$ cat src/rtl/seven_seg_scan.sv
// Multiplexed 7-segment scanner for a common-anode display.
// Digit patterns are double-buffered (pending -> active at frame wrap) and each
// digit slot opens with a blanking gap to suppress ghosting.
// Optional macro SEVEN_SEG_SCAN_BLANK_LEADING_EN: hide leading zero digits.
module seven_seg_scan #(
   parameter int unsigned N_DIGITS      = 4,
   parameter int unsigned DIV           = 50000,
   parameter int unsigned BLANK_CYC     = 2,
   parameter int unsigned AN_ACTIVE_LOW = 1
) (
   input  logic                        clk,
   input  logic                        rst_asyn,
   input  logic                        upd,
   input  logic [7*N_DIGITS-1:0]       seg_in,
   output logic [6:0]                  seg_out,
   output logic [N_DIGITS-1:0]         an_out,
   output logic [$clog2(N_DIGITS)-1:0] digit_idx,
   output logic                        frame_start
);

   localparam int unsigned IdxW   = $clog2(N_DIGITS);
   localparam int unsigned PreW   = $clog2(DIV);
   localparam int unsigned BlankW = (BLANK_CYC > 0) ? $clog2(BLANK_CYC + 1) : 1;

   localparam logic [PreW-1:0]   PreMax    = PreW'(DIV - 1);
   localparam logic [IdxW-1:0]   IdxMax    = IdxW'(N_DIGITS - 1);
   localparam logic [BlankW-1:0] BlankInit = BlankW'(BLANK_CYC);

   logic [PreW-1:0]               presc_q;
   logic [IdxW-1:0]               idx_q;
   logic [BlankW-1:0]             blank_q;
   logic                          fs_q;
   logic [N_DIGITS-1:0][6:0]      pend_q;
   logic [N_DIGITS-1:0][6:0]      act_q;
   logic                          pend_valid_q;
   logic [6:0]                    seg_q;
   logic [N_DIGITS-1:0]           an_q;

   logic                          tick;
   logic                          wrap;
   logic                          lit;
   logic [N_DIGITS-1:0]           suppress;
   logic [6:0]                    seg_d;
   logic [N_DIGITS-1:0]           an_d;

   assign tick = (presc_q == PreMax);
   assign wrap = tick && (idx_q == IdxMax);

`ifdef SEVEN_SEG_SCAN_BLANK_LEADING_EN
   // Digit k is hidden when it and all higher digits show the zero pattern.
   always_comb begin
      logic zero_run;
      zero_run = 1'b1;
      suppress = '0;
      for (int k = N_DIGITS - 1; k >= 1; k--) begin
         zero_run    = zero_run && (act_q[k] == 7'h7E);
         suppress[k] = zero_run;
      end
   end
`else
   assign suppress = '0;
`endif

   assign lit = (blank_q == '0) && !suppress[idx_q];

   // Slot timing: prescaler, digit index, blank window and frame pulse.
   always_ff @(posedge clk or negedge rst_asyn) begin
      if (!rst_asyn) begin
         presc_q <= '0;
         idx_q   <= '0;
         blank_q <= BlankInit;
         fs_q    <= 1'b0;
      end else begin
         fs_q <= wrap;
         if (tick) begin
            presc_q <= '0;
            idx_q   <= wrap ? '0 : idx_q + 1'b1;
            blank_q <= BlankInit;
         end else begin
            presc_q <= presc_q + 1'b1;
            if (blank_q != '0) begin
               blank_q <= blank_q - 1'b1;
            end
         end
      end
   end

   // Double buffer: active only changes at a frame wrap, so frames never tear.
   always_ff @(posedge clk or negedge rst_asyn) begin
      if (!rst_asyn) begin
         pend_q       <= '0;
         act_q        <= '0;
         pend_valid_q <= 1'b0;
      end else begin
         if (upd) begin
            pend_q <= seg_in;
         end
         if (wrap && upd) begin
            // Fresh data on the wrap edge bypasses pending entirely.
            act_q        <= seg_in;
            pend_valid_q <= 1'b0;
         end else if (wrap && pend_valid_q) begin
            act_q        <= pend_q;
            pend_valid_q <= 1'b0;
         end else if (upd) begin
            pend_valid_q <= 1'b1;
         end
      end
   end

   // Decode the current slot into segment and one-hot anode drive.
   always_comb begin
      seg_d = '0;
      an_d  = '0;
      if (lit) begin
         seg_d        = act_q[idx_q];
         an_d[idx_q]  = 1'b1;
      end
   end

   // Anode and segments register on the same edge to avoid cross-digit ghosts.
   always_ff @(posedge clk or negedge rst_asyn) begin
      if (!rst_asyn) begin
         seg_q <= '0;
         an_q  <= '0;
      end else begin
         seg_q <= seg_d;
         an_q  <= an_d;
      end
   end

   assign seg_out     = seg_q;
   assign an_out      = (AN_ACTIVE_LOW != 0) ? ~an_q : an_q;
   assign digit_idx   = idx_q;
   assign frame_start = fs_q;

endmodule

$ cat config.mk
export PLATFORM = asap7
export DESIGN_NAME = seven_seg_scan
export DESIGN_NICKNAME = d
export VERILOG_FILES = /design/src/rtl/seven_seg_scan.sv
export SDC_FILE = /design/constraint.sdc
export NUM_CORES = 1
export LEC_CHECK = 0
export BUFFER_PORTS_ARGS = -buffer_cell BUFx3_ASAP7_75t_R
export CORE_MARGIN = 2
export CORE_UTILIZATION = 55
export CORNER = WC
export CTS_CLUSTER_DIAMETER = 40
export DETAILED_ROUTE_END_ITERATION = 12
export PLACE_DENSITY_LB_ADDON = 0.15
export REMOVE_ABC_BUFFERS = 1
export SETUP_SLACK_MARGIN = 50.0
export SLEW_MARGIN = 30
export SYNTH_ARGS = -nofsm -noshare
export SYNTH_HDL_FRONTEND = slang
export SYNTH_SLANG_ARGS = --single-unit
$ cat constraint.sdc
# times in ps, capacitances in fF
create_clock -name clk -period 710 [get_ports clk]
set_clock_uncertainty 15 [all_clocks]
set_input_delay 142 -clock clk [delete_from_list [all_inputs] [get_ports clk]]
set_output_delay 142 -clock clk [all_outputs]
set_load 10 [all_outputs]
Word level (Yosys, flattened, before mapping) --
Cells that the tools add are included.
Word-level totals: register bits 89, bits of input ports 31, output and inout port bits 14, logic and storage cells 51
Operators by class: add/subtract/negate cells 3, order comparisons 2, eq/ne operators 2, mux-type cells 17, bitwise logic cells 1, reductions and logical operators 11
Operator list (number):
- 28-bit 2-to-1 mux | 2
- 16-bit by 1-bit adder with 16-bit output, second input constant | 1
- 16-bit equality test, second input constant | 1
- 16-bit 2-to-1 mux | 1
- 7-bit binary-select mux with 2-bit select | 1
- 7-bit 2-to-1 mux | 2
- 2-bit 2-to-1 mux | 3
- 2-bit nonzero test | 3
- 1-bit logical AND | 5
- 1-bit 2-to-1 mux | 5
- 4-bit 2-to-1 mux | 1
- 4-bit NOT | 1
- 2-bit by 3-bit less-than comparator with 1-bit output, second input constant | 1
- 3-bit nonzero test | 1
- 2-bit by 1-bit adder with 2-bit output, second input constant | 1
- 1-bit binary-select mux with 2-bit select | 1
- 1-bit demux with 2-bit select | 1
- 2-bit equality test, second input constant | 1
- 2-bit by 1-bit greater-or-equal comparator with 1-bit output, second input constant | 1
- 2-bit zero test | 1
- 2-bit by 1-bit subtractor with 2-bit output, second input constant | 1
- 1-bit zero test | 1

Logic depth before layout (Yosys ltp) --
Gate-level depths: netlist (run 1).
depth in word-level cells 5, depth in mapped cells 6, mapped depth without buffers 4

Worst setup path before layout (run 1) --
OpenSTA, ideal clock, no wires.
path type register -> register, from register presc_q[0], to register presc_q[13], setup time 34.4 ps, data arrival time 428.4 ps, required time 660.6 ps, path slack 232.2 ps, stages on the path, launching flop included 6, buffers on the path 1, clock period less this slack 477.8 ps, cell sequence DFFASRHQNx1 -> OR5x2 -> OR4x1 -> BUFx2 -> OR3x1 -> XOR2x2
Between the ends: cells in the longest elaborated chain, start to end 2, elaborated cells between the ends (all ways) 3, classes of those cells 1 x add/sub; 1 x eq/ne; 1 x mux
RTL lines:
- start: declaration | RTL line 29 | logic [PreW-1:0] presc_q;
- start signal: assignment | RTL line 80 | presc_q <= presc_q + 1'b1;
- 16-bit by 1-bit adder with 16-bit output or 16-bit equality test (tied branches) | RTL line 80, 46
- 16-bit 2-to-1 mux * | RTL line 75 | if (tick) begin
Mark *: on every way between the ends. The rest lies on a longest branch, timed or not. A chain may end at the register's enable or synchronous reset.

Worst setup path after layout (run 1) --
from register idx_q[1], in the netlist digit_idx[1], to output port digit_idx[1]
RTL lines:
- start: declaration | RTL line 30 | logic [IdxW-1:0] idx_q;
- start signal: assignment | RTL line 77 | idx_q <= wrap ? '0 : idx_q + 1'b1;
- end: declaration | RTL line 17 | output logic [$clog2(N_DIGITS)-1:0] digit_idx,
No word-level cell between the ends.

==> results of run 1 <==
layer usage:
metal	track usage	share of wire	vias to the layer above
M1	-	-	1431
M3	0.117	0.48	184
M7	0	0	-
M6	0	0	0
M2	0.142	0.39	2177
M5	0.0242	0.043	0
M4	0.0184	0.087	33
metrics by stage:
step / instance area, sq um / cells / total power, mW / TNS (ps) / setup slack (ps)
after floorplan: 64.6 / 436 / 0.0892 / -1933 / -75.6
after global placement: 71.4 / 564 / 0.0969 / 0 / 176
after detailed placement: 71.6 / 566 / 0.0972 / 0 / 187
after CTS: 73.1 / 580 / 0.158 / 0 / 143
after global routing: 73.1 / 580 / 0.164 / 0 / 124
final: 73.1 / 580 / 0.158 / 0 / 148
Yosys cell counts:
cell type	count	area share
DFFASRHQNx1	89	0.54
INVx1	43	0.030
OA21x2	33	0.053
NOR2x1	31	0.043
AO21x1	27	0.037
AO31x2	24	0.089
BUFx2	23	0.027
NAND2x1	17	0.024
OA211x2	15	0.028
AND3x1	13	0.018
XOR2x2	8	0.020
AND2x2	7	0.0097
OAI21x1	7	0.013
AND5x1	6	0.011
OR3x1	6	0.0083
OR4x1	5	0.0081
AND4x1	4	0.0065
AO221x1	4	0.0093
BUFx6f	4	0.0093
XNOR2x2	2	0.0051
AOI211x1	1	0.0028
INVx2	1	0.00093
NAND3x1	1	0.0025
NAND3x2	1	0.0046
OR2x2	1	0.0014
OR5x2	1	0.0021
TIEHIx1	1	0.00069
registers in the layout, summed over array words and instances, names as in the netlist:
register / flops
act_q: 28
pend_q: 28
presc_q: 16
seg_out: 7
an_q: 4
blank_q: 2
digit_idx: 2
frame_start: 1
pend_valid_q: 1
cell type report:
cell class / count / area, sq um / share of cell area
Tie cell: 89 / 3.89 / 0.0532
Inverter: 44 / 1.94 / 0.0265
Tap cell: 78 / 2.27 / 0.0311
Clock buffer: 14 / 1.49 / 0.0203
Timing Repair Buffer: 52 / 4.78 / 0.0654
Sequential cell: 89 / 33.7 / 0.461
Multi-Input combinational cell: 214 / 25.0 / 0.342
how the worst max path moves through the flow:
stage	start	slack (ps)	end	depth (start not counted)
after floorplan	digit_idx[0]	-76	act_q[13]	4
after global placement	presc_q[11]	176	act_q[6]	4
after detailed placement	presc_q[8]	187	act_q[6]	5
after CTS	digit_idx[1]	143	digit_idx[1]	2
after global routing	digit_idx[1]	124	digit_idx[1]	2
final	digit_idx[1]	148	digit_idx[1]	2
critical path, cell delays in order (launching register included):
cell,delay [ps]
DFFASRHQNx1,154
INVx1,86
BUFx3,69
placed cells by master, fill, tap and decap left out, drive strengths merged, types with 4 or more instances in the layout:
cell	count
AO21	27
TIEHI	89
AO31	24
OR3	6
AO221	4
DFFASRHQN	89
OR4	5
NAND2	17
AND5	6
OA211	15
INV	44
OA21	33
AND2	7
AND3	13
XOR2	8
BUF	66
AND4	4
OAI21	7
NOR2	31
cell families after synthesis:
logic type,share of synthesized area
compound gates,0.233
other cells,0.000694
buf+inv,0.0667
flops,0.536
xor+xnor,0.0255
simple gates,0.139
power groups by stage:
stage                     clock network (mW)  registers, mW  logic, mW
after CTS                             0.0635         0.0789     0.0161
after floorplan                            0         0.0810    0.00828
after global placement                     0         0.0810     0.0159
after detailed placement                   0         0.0811     0.0161
final                                 0.0631         0.0789     0.0161
after global routing                  0.0678         0.0789     0.0173
==> flow_summary.toml, run 1 <==
[clocking]
cts_made_buffers = 9
cts_setup_buffers = 0
clk_latency_ps = 92
h-tree-depth = 3
clock-sinks = 89
cts_root_buf = "BUFx4"
hold_buffers = 0
clk_pin_slew_worst_paths_ps = 37
ctsResizeCount = 0
cts.path.max_buffers = 2
cts_tree = "done"

[global_routing]
grt_pass1_vias = 3504
grt_max_degree = 59
track_usage = 0.0611
grt_pass1_wl_microns = 1730
grt.overflow.total = 0

[final_layout]
nFillCells = 572
fin_nets = 530
finish.utilization = 0.653
syn_to_final_growth_pct = 16.1
drive_above_1_share = 0.317
antennaDiodeCount = 0

[floorplanning]
die_h_microns = 14.7
core_sq_um = 112
initial_core_util = 0.562
placementRows = 39
dieArea_sq_um = 216
die_w_microns = 14.7
io-pin-count = 45

[worst_hold_path]
hold_depth = 2
hp-start = "seg_in[27]"
hold_path_end = "pend_q[27]"
hp-class = "in -> reg"

[logic_synthesis]
synth-seq-cells = 89
netlist_instances = 375
synth_cell_types = 27
synth_warnings = 1
syn_area_sq_um = 63.0
synth_area_per_cell_sq_um = 0.168
ys_seq_area_frac = 0.536

[place]
port_buffers = 44
dp_hpwl_microns = 748
gp_congestion = 0.533

[sta]
finalCritPeriodShare = 0.792
max_freq_ghz = 1.78
tightestPinTransition_ps = 208
hold_ws_ps = 58.9
setup_viol = 0
slew_violations = 0
slew_headroom = 0.351
fin_crit_ps = 562
hold_viol = 0
rsz0062_at_grt = "false"

[pwr]
p_int_mw = 0.112
power_density_nw_per_um2 = 2160
p_seq_frac = 0.499
p_clk_frac = 0.399
p_leak_nw = 749
ir_worst_vdd_mv = 1.42
switching_power_mw = 0.0457
pwr-share-comb = 0.102
swShare = 0.289

[routing]
drt-m2-wl_microns = 412
finalWirelength_microns = 1060
avgRoutedWirePerCell_microns = 1.83
drt-initial-drc-count = 92
firstDrtPassIters = 3
wl_m4_microns = 92
vias = 3825
vias_per_cell = 6.59
wl_m3_microns = 507
ant_nets = 0
drc = 0

[setup_path]
crit_fanout = 13
rr_worst_depth = 5
ff2ff_setup_slack_ps = 175
crit_path_end_kind = "output pin"
r2r_start = "presc_q[8]"
r2r_end = "act_q[6]"
required_ps = 553
critPathLaunchType = "register"
worstSetupPathType = "reg -> out"
worstPathArrival_ps = 405

[flow_run]
drv_cap = 0

[status]
status = "complete, no violations"
No activity file was read; power rests on OpenSTA's default activity.
==> run 2: changes to the inputs <==
==> constraint.sdc (replaced) <==
# times in ps, capacitances in fF
create_clock -name clk -period 580 [get_ports clk]
set_clock_uncertainty 15 [all_clocks]
set_input_delay 116 -clock clk [delete_from_list [all_inputs] [get_ports clk]]
set_output_delay 116 -clock clk [all_outputs]
set_load 10 [all_outputs]
==> run 2 against run 1 <==
Power rose by 28%. Sequential power grew 22%. Worst hold slack got worse by 26 ps. Critical path type is now reg -> reg. Register-to-register slack got worse by 99 ps. Routed wire length up 1.4%. Non-clock buffer count grew 7. Via count is 1.9% higher. Clock power increased by 38%. Cell area rose by 0.98%.
==> flow_summary.toml, run 2 (synthesis gave the netlist of run 1 again) <==
[sta]
hold_viol = 0
slew_headroom = 0.350
slew_violations = 0
rsz0062_at_grt = "false"
max_freq_ghz = 1.98
setup_viol = 0
finalCritPeriodShare = 0.869
fin_crit_ps = 504
tightestPinTransition_ps = 208

[floorplanning]
die_h_microns = 14.7
io-pin-count = 45
die_w_microns = 14.7
initial_core_util = 0.562
dieArea_sq_um = 216
placementRows = 39
core_sq_um = 112

[setup_path]
worstPathArrival_ps = 554
crit_fanout = 14
critPathLaunchType = "register"
path_buf_inv = 1
crit_path_end_kind = "register"
crit_path_cell_trace = "NOR2x1 > AND5x1 > BUFx3 > AO31x2 > OA21x2"
crit_family = "simple AND/OR/NAND/NOR gates"
slowest_delay_ps = 127
worst_path_max_delay_cell = "AND5x1"
worstSetupPathType = "reg -> reg"
required_ps = 630

[pwr]
p_seq_frac = 0.475
pwr-share-comb = 0.097
swShare = 0.283
p_int_mw = 0.145
ir_worst_vdd_mv = 1.66
p_leak_nw = 766
power_density_nw_per_um2 = 2750
switching_power_mw = 0.0575
p_clk_frac = 0.428

[clocking]
clk_latency_ps = 93
h-tree-depth = 3
cts_root_buf = "BUFx4"
cts_setup_buffers = 0
cts_made_buffers = 9
cts_tree = "done"
cts.path.max_buffers = 2
clk_pin_slew_worst_paths_ps = 38
clock-sinks = 89

[final_layout]
multi_input_area_sq_um = 25.0
syn_to_final_growth_pct = 17.2
finish.utilization = 0.659
fin_area_sq_um = 73.8
regArea_sq_um = 33.7
drive_above_1_share = 0.330
top_regs = "act_q: 28 flops, pend_q: 28 flops, presc_q: 16 flops"
antennaDiodeCount = 0
mostFrequentLayoutCells = "DFFASRHQNx1 (89), TIEHIx1 (89), BUFx3 (47)"
fin_cells = 587
fin_nets = 537
nFillCells = 575

[place]
gp_congestion = 0.538
place_area_sq_um = 71.9
port_buffers = 44
dp_hpwl_microns = 769
placed_cells = 571

[global_routing]
grt_max_degree = 59
grt_pass1_wl_microns = 1770
grt.overflow.total = 0
grt_pass1_vias = 3552
track_usage = 0.0624

[worst_hold_path]
hp-class = "in -> reg"

[routing]
drt-initial-drc-count = 86
ant_nets = 0
firstDrtPassIters = 4
drc = 0
avgRoutedWirePerCell_microns = 1.83
finalWirelength_microns = 1070
vias = 3897
vias_per_cell = 6.64

[status]
status = "complete, no violations"

[flow_run]
drv_cap = 0
run 2: cell types whose count changed in the layout (fill, tap and decap cells not counted), moves of 2 or more:
| cell | delta |
|---|---|
| BUFx10 | +2 |
| BUFx2 | +4 |
| BUFx3 | +3 |
| BUFx5 | -3 |
| INVx1 | -2 |
| INVx2 | +2 |
run 2: final timing paths:
kind / slack (ps) / start / cells past startpoint / endpoint
setup / recovery: 76 / presc_q[8] / 5 / act_q[5]
hold / removal: 32 / seg_in[20] / 2 / pend_q[20]
hold reg to reg: 75 / blank_q[1] / 1 / blank_q[1]
min in group asynchronous: 33 / rst_asyn / 1 / pend_q[1]
setup reg to reg: 76 / presc_q[8] / 5 / act_q[5]
max in group asynchronous: 356 / rst_asyn / 2 / pend_q[12]
run 2: power by group through the flow:
stage                     clock network (mW)  logic, mW  registers [mW]
after CTS                             0.0878     0.0198          0.0965
after global routing                  0.0922     0.0212          0.0965
after global placement                     0     0.0195          0.0991
final                                 0.0869     0.0198          0.0964
after detailed placement                   0     0.0197          0.0992
after floorplan                            0     0.0100          0.0991
run 2: timing repair:
item	in CTS	in global routing
hold buffers	0	0
resized for setup	2	2
setup endpoints to repair	1	2
run 2: worst register-to-register path, delay by kind of cell, from the launching register on:
family / cells / stage delay (ps)
buffers and inverters: 1 / 94
and+or+nand+nor: 2 / 159
AOI/OAI and AO/OA: 2 / 84
DFF: 1 / 125
run 2: through the flow:
stage          hold slack, ps  TNS, ps  power [mW]  setup slack, ps
5_1_grt                  25.7        0       0.210             56.6
4_1_cts                  30.6        0       0.204             51.5
6_report                 32.4        0       0.203             75.9
3_5_place_dp             75.3        0       0.119             87.5
3_3_place_gp             71.5        0       0.119             91.9
2_1_floorplan            58.2    -5670       0.109             -206
run 2: metal layers:
layer  global-route usage  wire length, microns  up-vias
M1                      -                     -     1445
M2                  0.146                   420     2216
M3                  0.120                   520      203
M4                 0.0218                    95       33
M5                 0.0191                    38        0
M6                      0                     0        0
M7                      0                     0        -
run 2: area by class of cell:
| class | instances | share of cell area |
|---|---|---|
| well taps | 78 | 0.0308 |
| multi-input cells | 214 | 0.339 |
| tie cells | 89 | 0.0527 |
| clock buffers | 13 | 0.0227 |
| inverters | 44 | 0.0267 |
| repair buffers | 59 | 0.0703 |
| clock inverters | 1 | 0.00118 |
| flip-flops and latches | 89 | 0.457 |
==> run 3: changes to the inputs <==
==> config.mk (replaced) <==
export PLATFORM = asap7
export DESIGN_NAME = seven_seg_scan
export DESIGN_NICKNAME = d
export VERILOG_FILES = /design/src/rtl/seven_seg_scan.sv
export SDC_FILE = /design/constraint.sdc
export NUM_CORES = 1
export LEC_CHECK = 0
export CORE_MARGIN = 2
export CORE_UTILIZATION = 55
export CORNER = WC
export CTS_CLUSTER_DIAMETER = 40
export DETAILED_ROUTE_END_ITERATION = 12
export DONT_BUFFER_PORTS = 1
export PLACE_DENSITY = 0.73
export REMOVE_ABC_BUFFERS = 1
export SETUP_SLACK_MARGIN = 50.0
export SLEW_MARGIN = 30
export SYNTH_ARGS = -nofsm -noshare
export SYNTH_HDL_FRONTEND = slang
export SYNTH_SLANG_ARGS = --single-unit
export TNS_END_PERCENT = 5
==> run 3 against run 2 <==
Sequential cell count stayed put. Routed wire length is 2.5% lower. Register-to-register slack hardly changed. Worst hold slack worse by 25 ps. Power is 2.0% lower. Cell count is 7.7% lower. Via count is 5.5% lower. Critical path type unchanged. Cell area is 4.8% lower.
==> flow_summary.toml, run 3 (synthesis gave the netlist of run 1 again) <==
[place]
dp_slack_ps = 82.8
dp_hpwl_microns = 709
gp_congestion = 0.550
placed_cells = 521
place_area_sq_um = 67.5
port_buffers = 0

[routing]
wl_m4_microns = 109
dr.max_layer_used = "M5"
drc = 0
wl_m3_microns = 497
ant_nets = 0
avgRoutedWirePerCell_microns = 1.93
drt-m2-wl_microns = 390
firstDrtPassIters = 4
vias_per_cell = 6.80
vias = 3684
drt-initial-drc-count = 65
finalWirelength_microns = 1050

[sta]
max_freq_ghz = 1.98
setup_viol = 0
tightestPinTransition_ps = 181
finalCritPeriodShare = 0.870
fin_crit_ps = 504
hold_viol = 0
slew_headroom = 0.435
setup_slack_ps = 75.7
slew_violations = 0
rsz0062_at_grt = "false"

[clocking]
cts_setup_buffers = 0
cts_made_buffers = 9
clk_pin_slew_worst_paths_ps = 39
cts.path.max_buffers = 2
cts_tree = "done"
clk_latency_ps = 94
cts_root_buf = "BUFx4"
clock-sinks = 89
h-tree-depth = 3

[final_layout]
fin_area_sq_um = 70.3
fin_cells = 542
regArea_sq_um = 33.7
syn_to_final_growth_pct = 11.6
nFillCells = 536
top_regs = "act_q: 28 flops, pend_q: 28 flops, presc_q: 16 flops"
drive_above_1_share = 0.265
mostFrequentLayoutCells = "DFFASRHQNx1 (89), TIEHIx1 (89), INVx1 (41)"
antennaDiodeCount = 0
fin_nets = 490
multi_input_area_sq_um = 25.0
finish.utilization = 0.628

[setup_path]
crit_start = "presc_q[13]"
ff2ff_setup_slack_ps = 76
rr_worst_depth = 5
required_ps = 631
crit_path_end_kind = "register"
crit_fanout = 24
r2r_start = "presc_q[13]"
worstPathArrival_ps = 555
worstSetupPathType = "reg -> reg"
r2r_end = "act_q[3]"
critPathLaunchType = "register"

[global_routing]
grt.overflow.total = 0
grt_pass1_vias = 3325
grt_pass1_wl_microns = 1660
track_usage = 0.0593
grt_max_degree = 90

[floorplanning]
die_h_microns = 14.7
placementRows = 39
die_w_microns = 14.7
dieArea_sq_um = 216
io-pin-count = 45
initial_core_util = 0.562
core_sq_um = 112

[pwr]
p_leak_nw = 684
ir_worst_vdd_mv = 1.93
power_density_nw_per_um2 = 2830

[status]
status = "complete, no violations"

[worst_hold_path]
hp-class = "in -> reg"
hp-start = "seg_in[20]"
hold_path_end = "pend_q[20]"
hold_depth = 1

[flow_run]
drv_cap = 0
==> run 3: cell count changes in the layout (fill, tap and decap cells not counted) <==
cell,change
BUFx3,-44
BUFx2,-3
BUFx16f,+2
BUFx6f,-2
INVx3,+2
BUFx4,-1
BUFx5,+1
INVx4,-1
INVx5,+1
==> run 3: layout make-up <==
type | count | share of cell area
Timing Repair Buffer | 12 | 0.0226
Inverter | 44 | 0.0280
Clock inverter | 3 | 0.00353
Multi-Input combinational cell | 214 | 0.356
Tap cell | 78 | 0.0324
Sequential cell | 89 | 0.480
Clock buffer | 13 | 0.0224
Tie cell | 89 | 0.0554
==> run 3: routing by layer <==
metal	up-vias	global-route usage
M1	1353	-
M2	2071	0.137
M3	221	0.112
M4	39	0.0219
M5	0	0.0217
M6	0	0
M7	-	0
==> run 3: stage by stage <==
| stage | hold WS [ps] | TNS (ps) | total power [mW] |
|---|---|---|---|
| after floorplan | 58.2 | -5670 | 0.109 |
| after global placement | 72.2 | 0 | 0.110 |
| after CTS | 4.05 | 0 | 0.198 |
| final | 7.31 | 0 | 0.199 |
| after detailed placement | 71.8 | 0 | 0.110 |
| after global routing | 1.10 | 0 | 0.206 |
==> run 3: how the worst max path moves through the flow <==
stage	endpoint	slack [ps]	depth (start not counted)
after floorplan	act_q[13]	-206	4
after CTS	digit_idx[0]	60	3
after global placement	act_q[17]	92	5
after detailed placement	act_q[3]	83	5
final	act_q[3]	76	5
after global routing	act_q[3]	64	5
==> run 3: power by group <==
part	switching, mW	internal, mW
logic	0.00940	0.00525
registers	0.00174	0.0944
clock network	0.0465	0.0410
==> run 3: worst max-delay path, stage by stage, from the launching register on <==
cell and delay (ps):
DFFASRHQNx1 114, AND2x2 43, AND5x1 114, BUFx5 101
AO31x2 49, OA21x2 32
==> run 3: what timing repair did <==
| item | 4_1_cts | 5_1_grt |
|---|---|---|
| endpoints found under the hold margin | 89 | 8 |
| setup endpoints to repair | 1 | 1 |
| hold buffers | 1 | 2 |
| pin swaps | 0 | 0 |
